--- config.mk ---
export PLATFORM = asap7
export DESIGN_NAME = adc_burst_scheduler
export DESIGN_NICKNAME = d
export VERILOG_FILES = /design/src/rtl/adc_stream_pkg.sv /design/src/rtl/word_serializer.sv /design/src/rtl/adc_burst_scheduler.sv
export SDC_FILE = /design/constraint.sdc
export NUM_CORES = 1
export LEC_CHECK = 0
export BUFFER_PORTS_ARGS = -buffer_cell BUFx4_ASAP7_75t_R
export CORE_MARGIN = 3
export CORE_UTILIZATION = 40
export CORNER = TC
export CTS_BUF_LIST = BUFx8_ASAP7_75t_R
export CTS_CLUSTER_DIAMETER = 30
export DETAILED_ROUTE_END_ITERATION = 10
export PLACE_DENSITY_LB_ADDON = 0.05
export SLEW_MARGIN = 10
export SYNTH_ARGS = -nofsm -noshare
export SYNTH_HDL_FRONTEND = slang
export SYNTH_SLANG_ARGS = --single-unit
--- constraint.sdc ---
# times in ps, capacitances in fF
create_clock -name clk -period 907 [get_ports clk]
set_input_delay 45.35 -clock clk [delete_from_list [all_inputs] [get_ports clk]]
set_output_delay 45.35 -clock clk [all_outputs]
set_load 5 [all_outputs]
--- src/rtl/adc_stream_pkg.sv ---
// Shared types and constants for the ADC burst streaming path: FSM states,
// packet header bytes and word-size helper.
package adc_stream_pkg;

    typedef enum logic [2:0] {
        ST_IDLE,
        ST_HDR,
        ST_RD_REQ,
        ST_RD_WAIT,
        ST_SEND,
        ST_TRAILER,
        ST_DONE
    } state_t;

    localparam logic [7:0] HDR_BYTE0 = 8'hAD;
    localparam logic [7:0] HDR_BYTE1 = 8'h92;
    localparam int         HDR_BYTES = 4;

    function automatic int bytes_per_word(input int data_width);
        return data_width / 8;
    endfunction

endpackage

--- src/rtl/word_serializer.sv ---
// Loads a word plus a byte count and emits the bytes MSB-first on a
// valid/ready stream with registered outputs; flags the final byte's transfer.
module word_serializer
#(
    parameter int WORD_WIDTH = 48,
    parameter int CNT_W      = $clog2(WORD_WIDTH / 8) + 1
)
(
    input  logic                  clk,
    input  logic                  rst,
    input  logic                  load,
    input  logic [WORD_WIDTH-1:0] word,
    input  logic [CNT_W-1:0]      nbytes,
    input  logic                  mark_sof,
    input  logic                  mark_eof,
    input  logic                  tx_ready,
    output logic [7:0]            tx_data,
    output logic                  tx_valid,
    output logic                  tx_sof,
    output logic                  tx_eof,
    output logic                  last_xfer
);

    logic [WORD_WIDTH-1:0] shreg;
    logic [CNT_W-1:0]      rem;
    logic                  eof_pend;
    logic                  xfer;

    assign xfer      = tx_valid & tx_ready;
    assign last_xfer = xfer & (rem == '0);

    always_ff @(posedge clk) begin
        if (rst) begin
            tx_valid <= 1'b0;
            tx_sof   <= 1'b0;
            tx_eof   <= 1'b0;
            tx_data  <= 8'h00;
            rem      <= '0;
            eof_pend <= 1'b0;
        end else if (load) begin
            tx_valid <= 1'b1;
            tx_data  <= word[WORD_WIDTH-1 -: 8];
            tx_sof   <= mark_sof;
            tx_eof   <= mark_eof && (nbytes == CNT_W'(1));
            rem      <= nbytes - CNT_W'(1);
            eof_pend <= mark_eof;
        end else if (xfer) begin
            if (rem != '0) begin
                tx_data <= shreg[WORD_WIDTH-1 -: 8];
                tx_sof  <= 1'b0;
                tx_eof  <= eof_pend && (rem == CNT_W'(1));
                rem     <= rem - CNT_W'(1);
            end else begin
                tx_valid <= 1'b0;
                tx_sof   <= 1'b0;
                tx_eof   <= 1'b0;
            end
        end
    end

    // Remaining bytes wait MSB-aligned; the presented byte already left.
    always_ff @(posedge clk) begin
        if (load) begin
            shreg <= word << 8;
        end else if (xfer) begin
            shreg <= shreg << 8;
        end
    end

endmodule

--- src/rtl/adc_burst_scheduler.sv ---
// ADC sample FIFO sequencer: gates sample writes, tracks occupancy and drains
// framed bursts as a byte stream. Optional XOR trailer byte: ADC_BURST_TRAILER_EN.
module adc_burst_scheduler
    import adc_stream_pkg::*;
#(
    parameter int DATA_WIDTH    = 48,
    parameter int ADDRESS_WIDTH = 8,
    parameter int MAX_ENTRIES   = 255,
    parameter int BURST_LEN     = 16
)
(
    input  logic                     clk,
    input  logic                     rst,
    input  logic                     enable,
    input  logic                     adc_word_valid,
    input  logic [DATA_WIDTH-1:0]    adc_word,
    output logic [DATA_WIDTH-1:0]    fifo_data_in,
    output logic                     fifo_write_enabled,
    output logic                     fifo_read_enabled,
    input  logic [DATA_WIDTH-1:0]    fifo_data_out,
    input  logic                     fifo_data_out_valid,
    input  logic                     fifo_empty,
    input  logic                     fifo_full,
    output logic [7:0]               tx_data,
    output logic                     tx_valid,
    input  logic                     tx_ready,
    output logic                     tx_sof,
    output logic                     tx_eof,
    output logic [15:0]              overflow_count,
    output logic [ADDRESS_WIDTH:0]   occupancy
);

    localparam int W     = bytes_per_word(DATA_WIDTH);
    localparam int SER_W = (DATA_WIDTH > 32) ? DATA_WIDTH : 32;
    localparam int CNT_W = $clog2(SER_W / 8) + 1;
    localparam int OCC_W = ADDRESS_WIDTH + 1;
`ifdef ADC_BURST_TRAILER_EN
    localparam bit TRAILER_EN = 1'b1;
`else
    localparam bit TRAILER_EN = 1'b0;
`endif

    state_t             state, state_nxt;
    logic [15:0]        seq;
    logic [OCC_W-1:0]   words_left;
    logic [7:0]         payload_xor;
    logic               drop, start, capture, rd_req, last_xfer;
    logic               ser_load, ser_sof, ser_eof;
    logic [SER_W-1:0]   ser_word, hdr_word, pay_word, trl_word;
    logic [CNT_W-1:0]   ser_nbytes;

    function automatic logic [15:0] sat_inc(input logic [15:0] v);
        return (v == 16'hFFFF) ? v : v + 16'd1;
    endfunction

    assign fifo_data_in       = adc_word;
    assign fifo_write_enabled = enable & adc_word_valid & ~fifo_full;
    assign drop               = enable & adc_word_valid & fifo_full;

    assign hdr_word = SER_W'({HDR_BYTE0, HDR_BYTE1, seq}) << (SER_W - 32);
    assign pay_word = SER_W'(fifo_data_out) << (SER_W - DATA_WIDTH);
    assign trl_word = SER_W'(payload_xor) << (SER_W - 8);

    always_comb begin
        state_nxt  = state;
        start      = 1'b0;
        capture    = 1'b0;
        rd_req     = 1'b0;
        ser_load   = 1'b0;
        ser_word   = '0;
        ser_nbytes = '0;
        ser_sof    = 1'b0;
        ser_eof    = 1'b0;
        case (state)
            ST_IDLE: begin
                if (enable && occupancy >= OCC_W'(BURST_LEN)) begin
                    start      = 1'b1;
                    ser_load   = 1'b1;
                    ser_word   = hdr_word;
                    ser_nbytes = CNT_W'(HDR_BYTES);
                    ser_sof    = 1'b1;
                    state_nxt  = ST_HDR;
                end
            end
            ST_HDR: begin
                if (last_xfer) state_nxt = ST_RD_REQ;
            end
            ST_RD_REQ: begin
                if (!fifo_empty) begin
                    rd_req    = 1'b1;
                    state_nxt = ST_RD_WAIT;
                end
            end
            ST_RD_WAIT: begin
                if (fifo_data_out_valid) begin
                    capture    = 1'b1;
                    ser_load   = 1'b1;
                    ser_word   = pay_word;
                    ser_nbytes = CNT_W'(W);
                    ser_eof    = !TRAILER_EN && (words_left == OCC_W'(1));
                    state_nxt  = ST_SEND;
                end
            end
            ST_SEND: begin
                if (last_xfer) begin
                    if (words_left != '0) begin
                        state_nxt = ST_RD_REQ;
                    end else if (TRAILER_EN) begin
                        // Trailer loads on the same edge the last payload byte leaves.
                        ser_load   = 1'b1;
                        ser_word   = trl_word;
                        ser_nbytes = CNT_W'(1);
                        ser_eof    = 1'b1;
                        state_nxt  = ST_TRAILER;
                    end else begin
                        state_nxt = ST_DONE;
                    end
                end
            end
            ST_TRAILER: begin
                if (last_xfer) state_nxt = ST_DONE;
            end
            ST_DONE:  state_nxt = ST_IDLE;
            default:  state_nxt = ST_IDLE;
        endcase
    end

    always_ff @(posedge clk) begin
        if (rst) begin
            state             <= ST_IDLE;
            seq               <= 16'h0000;
            words_left        <= '0;
            occupancy         <= '0;
            overflow_count    <= 16'h0000;
            fifo_read_enabled <= 1'b0;
        end else begin
            state             <= state_nxt;
            fifo_read_enabled <= rd_req;
            if (start) begin
                words_left <= OCC_W'(BURST_LEN);
            end else if (capture) begin
                words_left <= words_left - OCC_W'(1);
            end
            if (state == ST_DONE) seq <= seq + 16'd1;
            case ({fifo_write_enabled, fifo_read_enabled})
                2'b10:   occupancy <= occupancy + OCC_W'(1);
                2'b01:   occupancy <= occupancy - OCC_W'(1);
                default: occupancy <= occupancy;
            endcase
            if (drop) overflow_count <= sat_inc(overflow_count);
        end
    end

`ifdef ADC_BURST_TRAILER_EN
    function automatic logic [7:0] xor_fold(input logic [DATA_WIDTH-1:0] w);
        logic [7:0] acc;
        acc = 8'h00;
        for (int i = 0; i < W; i++) acc = acc ^ w[8*i +: 8];
        return acc;
    endfunction

    always_ff @(posedge clk) begin
        if (start) begin
            payload_xor <= 8'h00;
        end else if (capture) begin
            payload_xor <= payload_xor ^ xor_fold(fifo_data_out);
        end
    end
`else
    assign payload_xor = 8'h00;
`endif

    word_serializer #(
        .WORD_WIDTH (SER_W),
        .CNT_W      (CNT_W)
    ) u_ser (
        .clk       (clk),
        .rst       (rst),
        .load      (ser_load),
        .word      (ser_word),
        .nbytes    (ser_nbytes),
        .mark_sof  (ser_sof),
        .mark_eof  (ser_eof),
        .tx_ready  (tx_ready),
        .tx_data   (tx_data),
        .tx_valid  (tx_valid),
        .tx_sof    (tx_sof),
        .tx_eof    (tx_eof),
        .last_xfer (last_xfer)
    );

endmodule
==> results.toml, run 1 <==
[outcome]
status = "complete, no violations"

[sta]
fin_skew_ps = 5.58
rsz0062_at_grt = "false"
final.min_clock_period_ps = 523
finalHoldViolations = 0
finalHoldWorstSlack_ps = 14.3
period_share_pct = 57.7
setup_viol = 0
worstMarginPinSlew_ps = 219
drv_slew = 0
fmax_mhz = 1910
fin_setup_tns_ps = 0
max_slew_margin_pct = 31.5

[setup_path]
cp_max_fo = 37
startpoint = "state[1]"
max_stage_delay_ps = 118
worstPathArrival_ps = 568
path_delay_family = "simple AND/OR/NAND/NOR gates"
cp.required_ps = 952
r2r_slack_ps = 384
path_cells = "NOR2x1, NAND2x1, NAND2x2, NOR2x2, AO32x1"
cp-start-kind = "flip-flop"
cp-end-kind = "flip-flop"
reg2regPathDepth = 5
timing.rr.start = "state[1]"
cp_slowest_cell = "NOR2x2"
cp.depth = 5
cp.buffers_inverters = 0
reg2reg_to = "u_ser.shreg[15]"
setup.worst_path.class = "flip-flop to flip-flop"

[floorplanning]
coreArea_um2 = 203
row_count = 52
start_util_pct = 41.6
fp.dieW_um = 20.5
dieHeight_um = 20.5
io_pins = 190
dieArea_um2 = 422

[clock_tree]
cts_tree = "done"
post-cts-setup-buffers = 0
clkLatencyLatePin_ps = 59
cts-hold-fix-buffers = 0
clock_sinks = 110
htreeDepth = 3
clk_path_buf_depth = 2
cts_resized = 0
numCtsBuffers = 9
clkSlewWorstSetupHoldPaths_ps = 25
clockRootBuffer = "BUFx8"

[detailed_routing]
vias = 5725
drc_errors = 0
wl_per_cell_um = 2.43
drtPass1Iterations = 4
ant_nets = 0
dr.first_iter.drc_count = 76
wl_um = 1930
vias_per_cell = 7.18

[synthesis]
synth.top_cells.by_count = "DFFHQNx1, INVx1, BUFx2"
synth.most_common_cell = "DFFHQNx1"
async_flop_share_pct = 0
synth_nets = 770
syn_area_um2 = 84.5
netlist_instances = 664
synth_area_per_cell_um2 = 0.127
synthTopCellsByArea = "DFFHQNx1, AOI22x1, BUFx2, NAND2x1, AO21x1"
netlist.top_cell.by_area = "DFFHQNx1"
yosysUniqueCellTypes = 36
synth_ff_type = "DFFHQNx1"
synth-seq-cells = 110
synth_warnings = 1
yosys.area.top_type_share_pct = 38.0
yosysSeqAreaShare_pct = 38.0

[layout]
seq_area_um2 = 32.1
multi_input_area_um2 = 42.6
antenna_cells = 0
nFillCells = 1050
drive_above_1_share_pct = 28.1
fin_cells = 797
final_net_count = 794
area_growth_pct = 10.6

[global_route]
grt_pass1_vias = 5568
grt_pass1_wl_um = 2990
grt_usage_pct = 5.43
grt_remaining_overflow = 0
grt_max_degree = 41

[pwr]
p_leak_nw = 92.5
powerDensity_mw_per_mm2 = 3670
peakVddDrop_mv = 1.52
total_power_uw = 343

[placement]
gp_congestion = 0.546
place_inst = 781
hpwl_um = 1510
port_buffers = 93

[job]
drv_cap = 0

[worst_hold_path]
hp-class = "input pin to flip-flop"
worst_hold_path.num_cells = 3
hp-start = "fifo_data_out[21]"
min_delay_worst_endpoint = "u_ser.shreg[29]"
-- tightest hold or removal path, delay by kind of cell --
kind	cells	cell delay, ps
buffers and inverters	1	22
AO/OA/AOI/OAI	2	21
-- placed cells by master, fill, tap and decap left out, types with 10 or more instances in the layout --
master and count:
AND3x1 27, OR4x1 15, BUFx4 93, AO21x1 51, AOI21x1 11, NAND2x1 52, AND4x1 17, OA21x2 14
DFFHQNx1 110, AO32x1 12, AOI22x1 45, INVx1 81, NOR2x1 10, AND2x2 24, XNOR2x2 16, OR3x1 24
OA211x2 13
-- per-stage QoR --
stage	utilization, %	area, um2	setup slack, ps
3_3_place_gp	44.8	91.0	393
2_1_floorplan	-	84.5	471
3_5_place_dp	44.8	91.0	384
6_report	46.0	93.5	384
5_1_grt	46.0	93.5	353
4_1_cts	46.0	93.5	388
-- registers in the layout (all words and copies together), names as in the netlist --
signal	flops
u_ser.shreg	40
overflow_count	16
seq	16
occupancy	9
words_left	9
u_ser.tx_data	8
u_ser.rem	4
state	3
fifo_read_enabled	1
u_ser.eof_pend	1
u_ser.tx_eof	1
u_ser.tx_sof	1
u_ser.tx_valid	1
-- cells by family after synthesis --
logic type,after synthesis,synth area share [%]
flops,110,38.0
simple gates,203,22.9
compound gates,165,23.1
fa+ha+maj,2,0.483
xor+xnor,20,3.85
buf+inv,164,11.6
-- where the power goes --
group          internal, mW  leakage, nW  switching (mW)
Sequential            0.186         24.4          0.0175
Clock                0.0386         3.01          0.0541
Combinational        0.0283         65.1          0.0190
-- metal layers --
metal | GRT usage, % | wire length (um) | up-vias
M6 | 0.0282 | 0 | 0
M1 | - | - | 2287
M5 | 3.21 | 175 | 6
M4 | 3.47 | 225 | 128
M7 | 0 | 0 | -
M2 | 10.7 | 710 | 3039
M3 | 9.56 | 819 | 265
-- area by class of cell --
cell class              instances  area share [%]
flip-flops and latches        110            34.3
well taps                     104            3.24
clock inverters                 7           0.967
repair buffers                 96            10.4
clock buffers                   9            1.68
multi-input cells             390            45.6
inverters                      81            3.79
-- worst max-delay path by stage --
stage / end / slack [ps]
after floorplan: occupancy[7] / 471
final: u_ser.shreg[15] / 384
after CTS: u_ser.shreg[14] / 388
after detailed placement: u_ser.shreg[14] / 384
after global routing: u_ser.shreg[13] / 353
after global placement: u_ser.shreg[12] / 393
No activity file was read; power rests on OpenSTA's default activity.
==> run 2: changes to the inputs <==
clock period = 480 ps   (was 907 ps; I/O delays follow)
==> run 2 against run 1 <==
  * Via count grew 3.8%
  * Sequential cell count is the same
  * Clock skew shrank 1.7 ps
  * Critical path type unchanged
  * Critical endpoint is now occupancy[7]
  * Largest cell class unchanged
  * Largest power group unchanged
==> results.toml, run 2 (synthesis gave the netlist of run 1 again) <==
[worst_hold_path]
hp-class = "input pin to flip-flop"
min_delay_worst_endpoint = "overflow_count[15]"
worst_hold_path.num_cells = 2
hp-start = "rst"

[setup_path]
cp-start-kind = "flip-flop"
cp_max_fo = 6
reg2reg_to = "occupancy[7]"
cp-end-kind = "flip-flop"
cp_slowest_cell = "DFFHQNx1"
max_stage_delay_ps = 65
setup.worst_path.class = "flip-flop to flip-flop"
cp.required_ps = 524
reg2regPathDepth = 11
r2r_slack_ps = 39
worstPathArrival_ps = 485
timing.rr.start = "fifo_read_enabled"
path_cells = "INVx1, OAI21x1, INVx1, FAx1, INVx1, FAx1, INVx1, AND5x1, AO32x1, AO21x1, AND3x1"
crit_top_cell = "INVx1"

[detailed_routing]
vias = 5945
dr.first_iter.drc_count = 206
ant_nets = 0
wl_per_cell_um = 2.35
drtPass1Iterations = 3
drc_errors = 0
vias_per_cell = 7.05
wl_um = 1980

[pwr]
powerDensity_mw_per_mm2 = 6680
peakVddDrop_mv = 2.21
p_leak_nw = 96.6
total_power_uw = 648

[sta]
period_share_pct = 91.8
fin_skew_ps = 3.86
fmax_mhz = 2270
fin_setup_tns_ps = 0
finalHoldViolations = 0
rsz0062_at_grt = "false"
final.min_clock_period_ps = 441
max_slew_margin_pct = 52.7
fin_ws_ps = 39.4
setup_viol = 0
worstMarginPinSlew_ps = 151
drv_slew = 0
finalHoldWorstSlack_ps = 3.54

[floorplanning]
fp.dieW_um = 20.5
row_count = 52
dieArea_um2 = 422
dieHeight_um = 20.5
start_util_pct = 41.6
io_pins = 190
coreArea_um2 = 203

[layout]
largest_register = "u_ser.shreg"
final_net_count = 840
layout_commonest_cell = "DFFHQNx1"
top_regs = "u_ser.shreg x40, overflow_count x16, seq x16"
antenna_cells = 0
largest_reg_flops = 40
drive_above_1_share_pct = 32.6
final_cell_mix = "DFFHQNx1, BUFx4, INVx1, NAND2x1, AO21x1"
final_area_um2 = 96.9
area_growth_pct = 14.6

[global_route]
grt_usage_pct = 5.54
grt_pass1_vias = 5685
grt_pass1_wl_um = 3030
grt_max_degree = 40
grt_remaining_overflow = 0

[placement]
port_buffers = 93
dpl_cell_area_um2 = 91.8
hpwl_um = 1500
gp_congestion = 0.541
pre_cts_slack_ps = 39.6

[job]
drv_cap = 0

[outcome]
status = "complete, no violations"

[clock_tree]
clk_path_buf_depth = 2
numCtsBuffers = 9
cts-hold-fix-buffers = 38
clock_sinks = 110
clockRootBuffer = "BUFx8"
cts_tree = "done"
htreeDepth = 3
clkLatencyLatePin_ps = 57
post-cts-setup-buffers = 0
clkSlewWorstSetupHoldPaths_ps = 20
cts_resized = 0
run 2: changes by cell type in the layout (fill, tap and decap cells not counted), sizes merged:
cell / change
BUF: +46
run 2: power by group:
group	internal (mW)	switching, mW	leakage [nW]
sequential	0.351	0.0321	24.4
combinational	0.0577	0.0371	69.4
clock	0.0710	0.0990	2.80
total	0.479	0.168	96.6
run 2: layout make-up:
type	instances	area, um2
Clock buffer	9	1.57
Clock inverter	7	0.787
Fill cell	1076	106
Inverter	81	3.54
Multi-Input combinational cell	390	42.6
Sequential cell	110	32.1
Tap cell	104	3.03
Timing Repair Buffer	142	13.3
run 2: routing by layer:
layer	share of wire [%]	up-vias	GRT usage, %	wire length [um]
M1	-	2380	-	-
M5	8.1	6	2.85	160
M3	43	268	9.75	847
M6	0	0	0.0282	0
M2	38	3166	11.4	742
M4	11	125	3.38	227
M7	0	-	0	0
run 2: through the flow:
step                      cells  utilization [%]
after floorplan             664                -
after global placement      789             45.2
after detailed placement    789             45.2
after CTS                   843             47.7
after global routing        843             47.7
final                       843             47.7
run 2: how the worst max path moves through the flow:
stage | start | endpoint | slack (ps) | cells after the start
final | fifo_read_enabled | occupancy[7] | 39 | 11
after global routing | fifo_read_enabled | occupancy[7] | 20 | 11
after CTS | fifo_read_enabled | occupancy[7] | 41 | 11
after detailed placement | fifo_read_enabled | occupancy[7] | 40 | 11
after global placement | fifo_read_enabled | occupancy[7] | 50 | 11
after floorplan | fifo_read_enabled | occupancy[7] | 44 | 11
run 2: critical path, delay by kind of cell, from the launching register on:
kind	cells	cell delay [ps]
and+or+nand+nor	2	67
AOI/OAI and AO/OA	3	74
adders and majority gates	2	93
buffers and inverters	4	128
DFF	1	65
==> run 3: changes to the inputs <==
clock period = 424 ps   (was 480 ps; I/O delays follow)
==> run 3 against run 2 <==
  * Clock power is 13% higher
  * Core utilization grew 0.33 points
  * Clock skew grew 0.92 ps
  * First-iteration DRC count decreased by 23%
  * Power rose by 13%
  * Combinational power rose by 13%
  * Sequential power increased by 13%
  * Final cell count rose by 0.47%
  * Sequential cell count stayed put
  * Final area increased by 0.69%
  * Sequential share of layout area shrank 0.23 points
  * Critical path type unchanged
  * Largest cell class unchanged
  * Largest power group unchanged
==> results.toml, run 3 (synthesis gave the netlist of run 1 again) <==
[setup_path]
cp-end-kind = "flip-flop"
startpoint = "fifo_read_enabled"
path_delay_family = "buffers and inverters"
reg2regPathDepth = 11
cp_max_fo = 6
setup.worst_path.class = "flip-flop to flip-flop"
cp_slowest_cell = "DFFHQNx1"
crit_top_cell = "INVx1"
cp-start-kind = "flip-flop"
r2r_slack_ps = 71
cp.buffers_inverters = 4
max_stage_delay_ps = 67
cp.required_ps = 469
timing.rr.start = "fifo_read_enabled"
reg2reg_to = "occupancy[7]"
path_cells = "INVx2, OAI21x1, INVx1, FAx1, INVx1, FAx1, INVx1, AND5x1, AO32x1, AO21x1, AND3x1"
worstPathArrival_ps = 398

[layout]
area_growth_pct = 15.4
antenna_cells = 0
fin_cells = 847
final_cell_mix = "DFFHQNx1, BUFx4, INVx1, NAND2x1, AO21x1"
top_regs = "u_ser.shreg x40, overflow_count x16, seq x16"
final_net_count = 844
layout_commonest_cell = "DFFHQNx1"
fin_util_pct = 48.0
drive_above_1_share_pct = 33.0
final_area_um2 = 97.6
largest_reg_flops = 40
nFillCells = 1044
largest_register = "u_ser.shreg"

[pwr]
peakVddDrop_mv = 2.73
powerDensity_mw_per_mm2 = 7520
p_leak_nw = 97.6
total_power_uw = 734

[global_route]
grt_pass1_vias = 5524
grt_usage_pct = 5.47
grt_max_degree = 40
grt_pass1_wl_um = 3000
grt_remaining_overflow = 0

[floorplanning]
dieArea_um2 = 422
fp.dieW_um = 20.5
io_pins = 190
start_util_pct = 41.6
coreArea_um2 = 203
row_count = 52
dieHeight_um = 20.5

[sta]
fmax_mhz = 2830
worstMarginPinSlew_ps = 131
final.min_clock_period_ps = 353
max_slew_margin_pct = 59.0
period_share_pct = 83.4
drv_slew = 0
setup_viol = 0
rsz0062_at_grt = "false"
fin_skew_ps = 4.78
fin_setup_tns_ps = 0
finalHoldViolations = 0

[clock_tree]
clock_sinks = 110
cts_resized = 0
post-cts-setup-buffers = 0
clk_path_buf_depth = 2
numCtsBuffers = 9
clkSlewWorstSetupHoldPaths_ps = 25
cts_tree = "done"
clockRootBuffer = "BUFx8"
htreeDepth = 3
clkLatencyLatePin_ps = 59

[placement]
port_buffers = 93
place_inst = 792
dpl_cell_area_um2 = 92.2
hpwl_um = 1540
gp_congestion = 0.547

[detailed_routing]
dr.first_iter.drc_count = 158
ant_nets = 0
vias_per_cell = 6.93
vias = 5873
wl_um = 1980
wl_per_cell_um = 2.33
drc_errors = 0
drtPass1Iterations = 4

[worst_hold_path]
min_delay_worst_endpoint = "u_ser.shreg[30]"
hp-class = "input pin to flip-flop"
hp-start = "fifo_data_out[22]"
worst_hold_path.num_cells = 4

[job]
drv_cap = 0

[outcome]
status = "complete, no violations"
-- run 3: where the power goes --
part | internal [mW] | switching, mW | total (mW) | leakage (nW)
clock | 0.0805 | 0.112 | 0.192 | 2.79
sequential | 0.397 | 0.0369 | 0.434 | 24.4
combinational | 0.0655 | 0.0419 | 0.107 | 70.5
total | 0.543 | 0.191 | 0.734 | 97.6
-- run 3: final cells by class --
| cell class | instances | area (um2) | share of cell area [%] |
|---|---|---|---|
| Timing Repair Buffer | 146 | 13.7 | 14.1 |
| Multi-Input combinational cell | 390 | 42.6 | 43.7 |
| Clock inverter | 7 | 0.991 | 1.02 |
| Clock buffer | 9 | 1.57 | 1.61 |
| Inverter | 81 | 3.56 | 3.65 |
| Sequential cell | 110 | 32.1 | 32.9 |
| Tap cell | 104 | 3.03 | 3.11 |
-- run 3: worst reg2reg max path, stage by stage (launching register included) --
cell	delay, ps
DFFHQNx1	67
INVx2	27
OAI21x1	19
INVx1	18
FAx1	24
INVx1	23
FAx1	25
INVx1	18
AND5x1	42
AO32x1	33
AO21x1	22
AND3x1	24
-- run 3: metrics by stage --
stage	hold slack [ps]	setup WS, ps
6_report	7.28	70.6
4_1_cts	7.03	74.0
3_3_place_gp	42.5	76.2
3_5_place_dp	42.5	71.5
2_1_floorplan	28.9	9.99
5_1_grt	3.92	61.3
-- run 3: repair_timing --
action | in CTS | in global routing
endpoints found under the setup margin | 0 | 0
hold buffers | 39 | 0
hold endpoints to repair | 41 | 0
-- run 3: how the worst max path moves through the flow --
stage                        end  slack, ps  cells past startpoint
finish              occupancy[7]         71                     11
global route        occupancy[7]         61                     11
CTS                 occupancy[7]         74                     11
detailed placement  occupancy[7]         72                     11
global placement    occupancy[7]         76                     11
floorplan           occupancy[7]         10                     11
-- run 3: per-layer routing --
metal | wire length, um | global-route usage (%) | up-vias
M1 | - | - | 2387
M2 | 751 | 11.3 | 3086
M3 | 829 | 9.34 | 274
M4 | 225 | 3.45 | 110
M5 | 165 | 2.91 | 16
M6 | 5 | 0.141 | 0
M7 | 0 | 0 | -
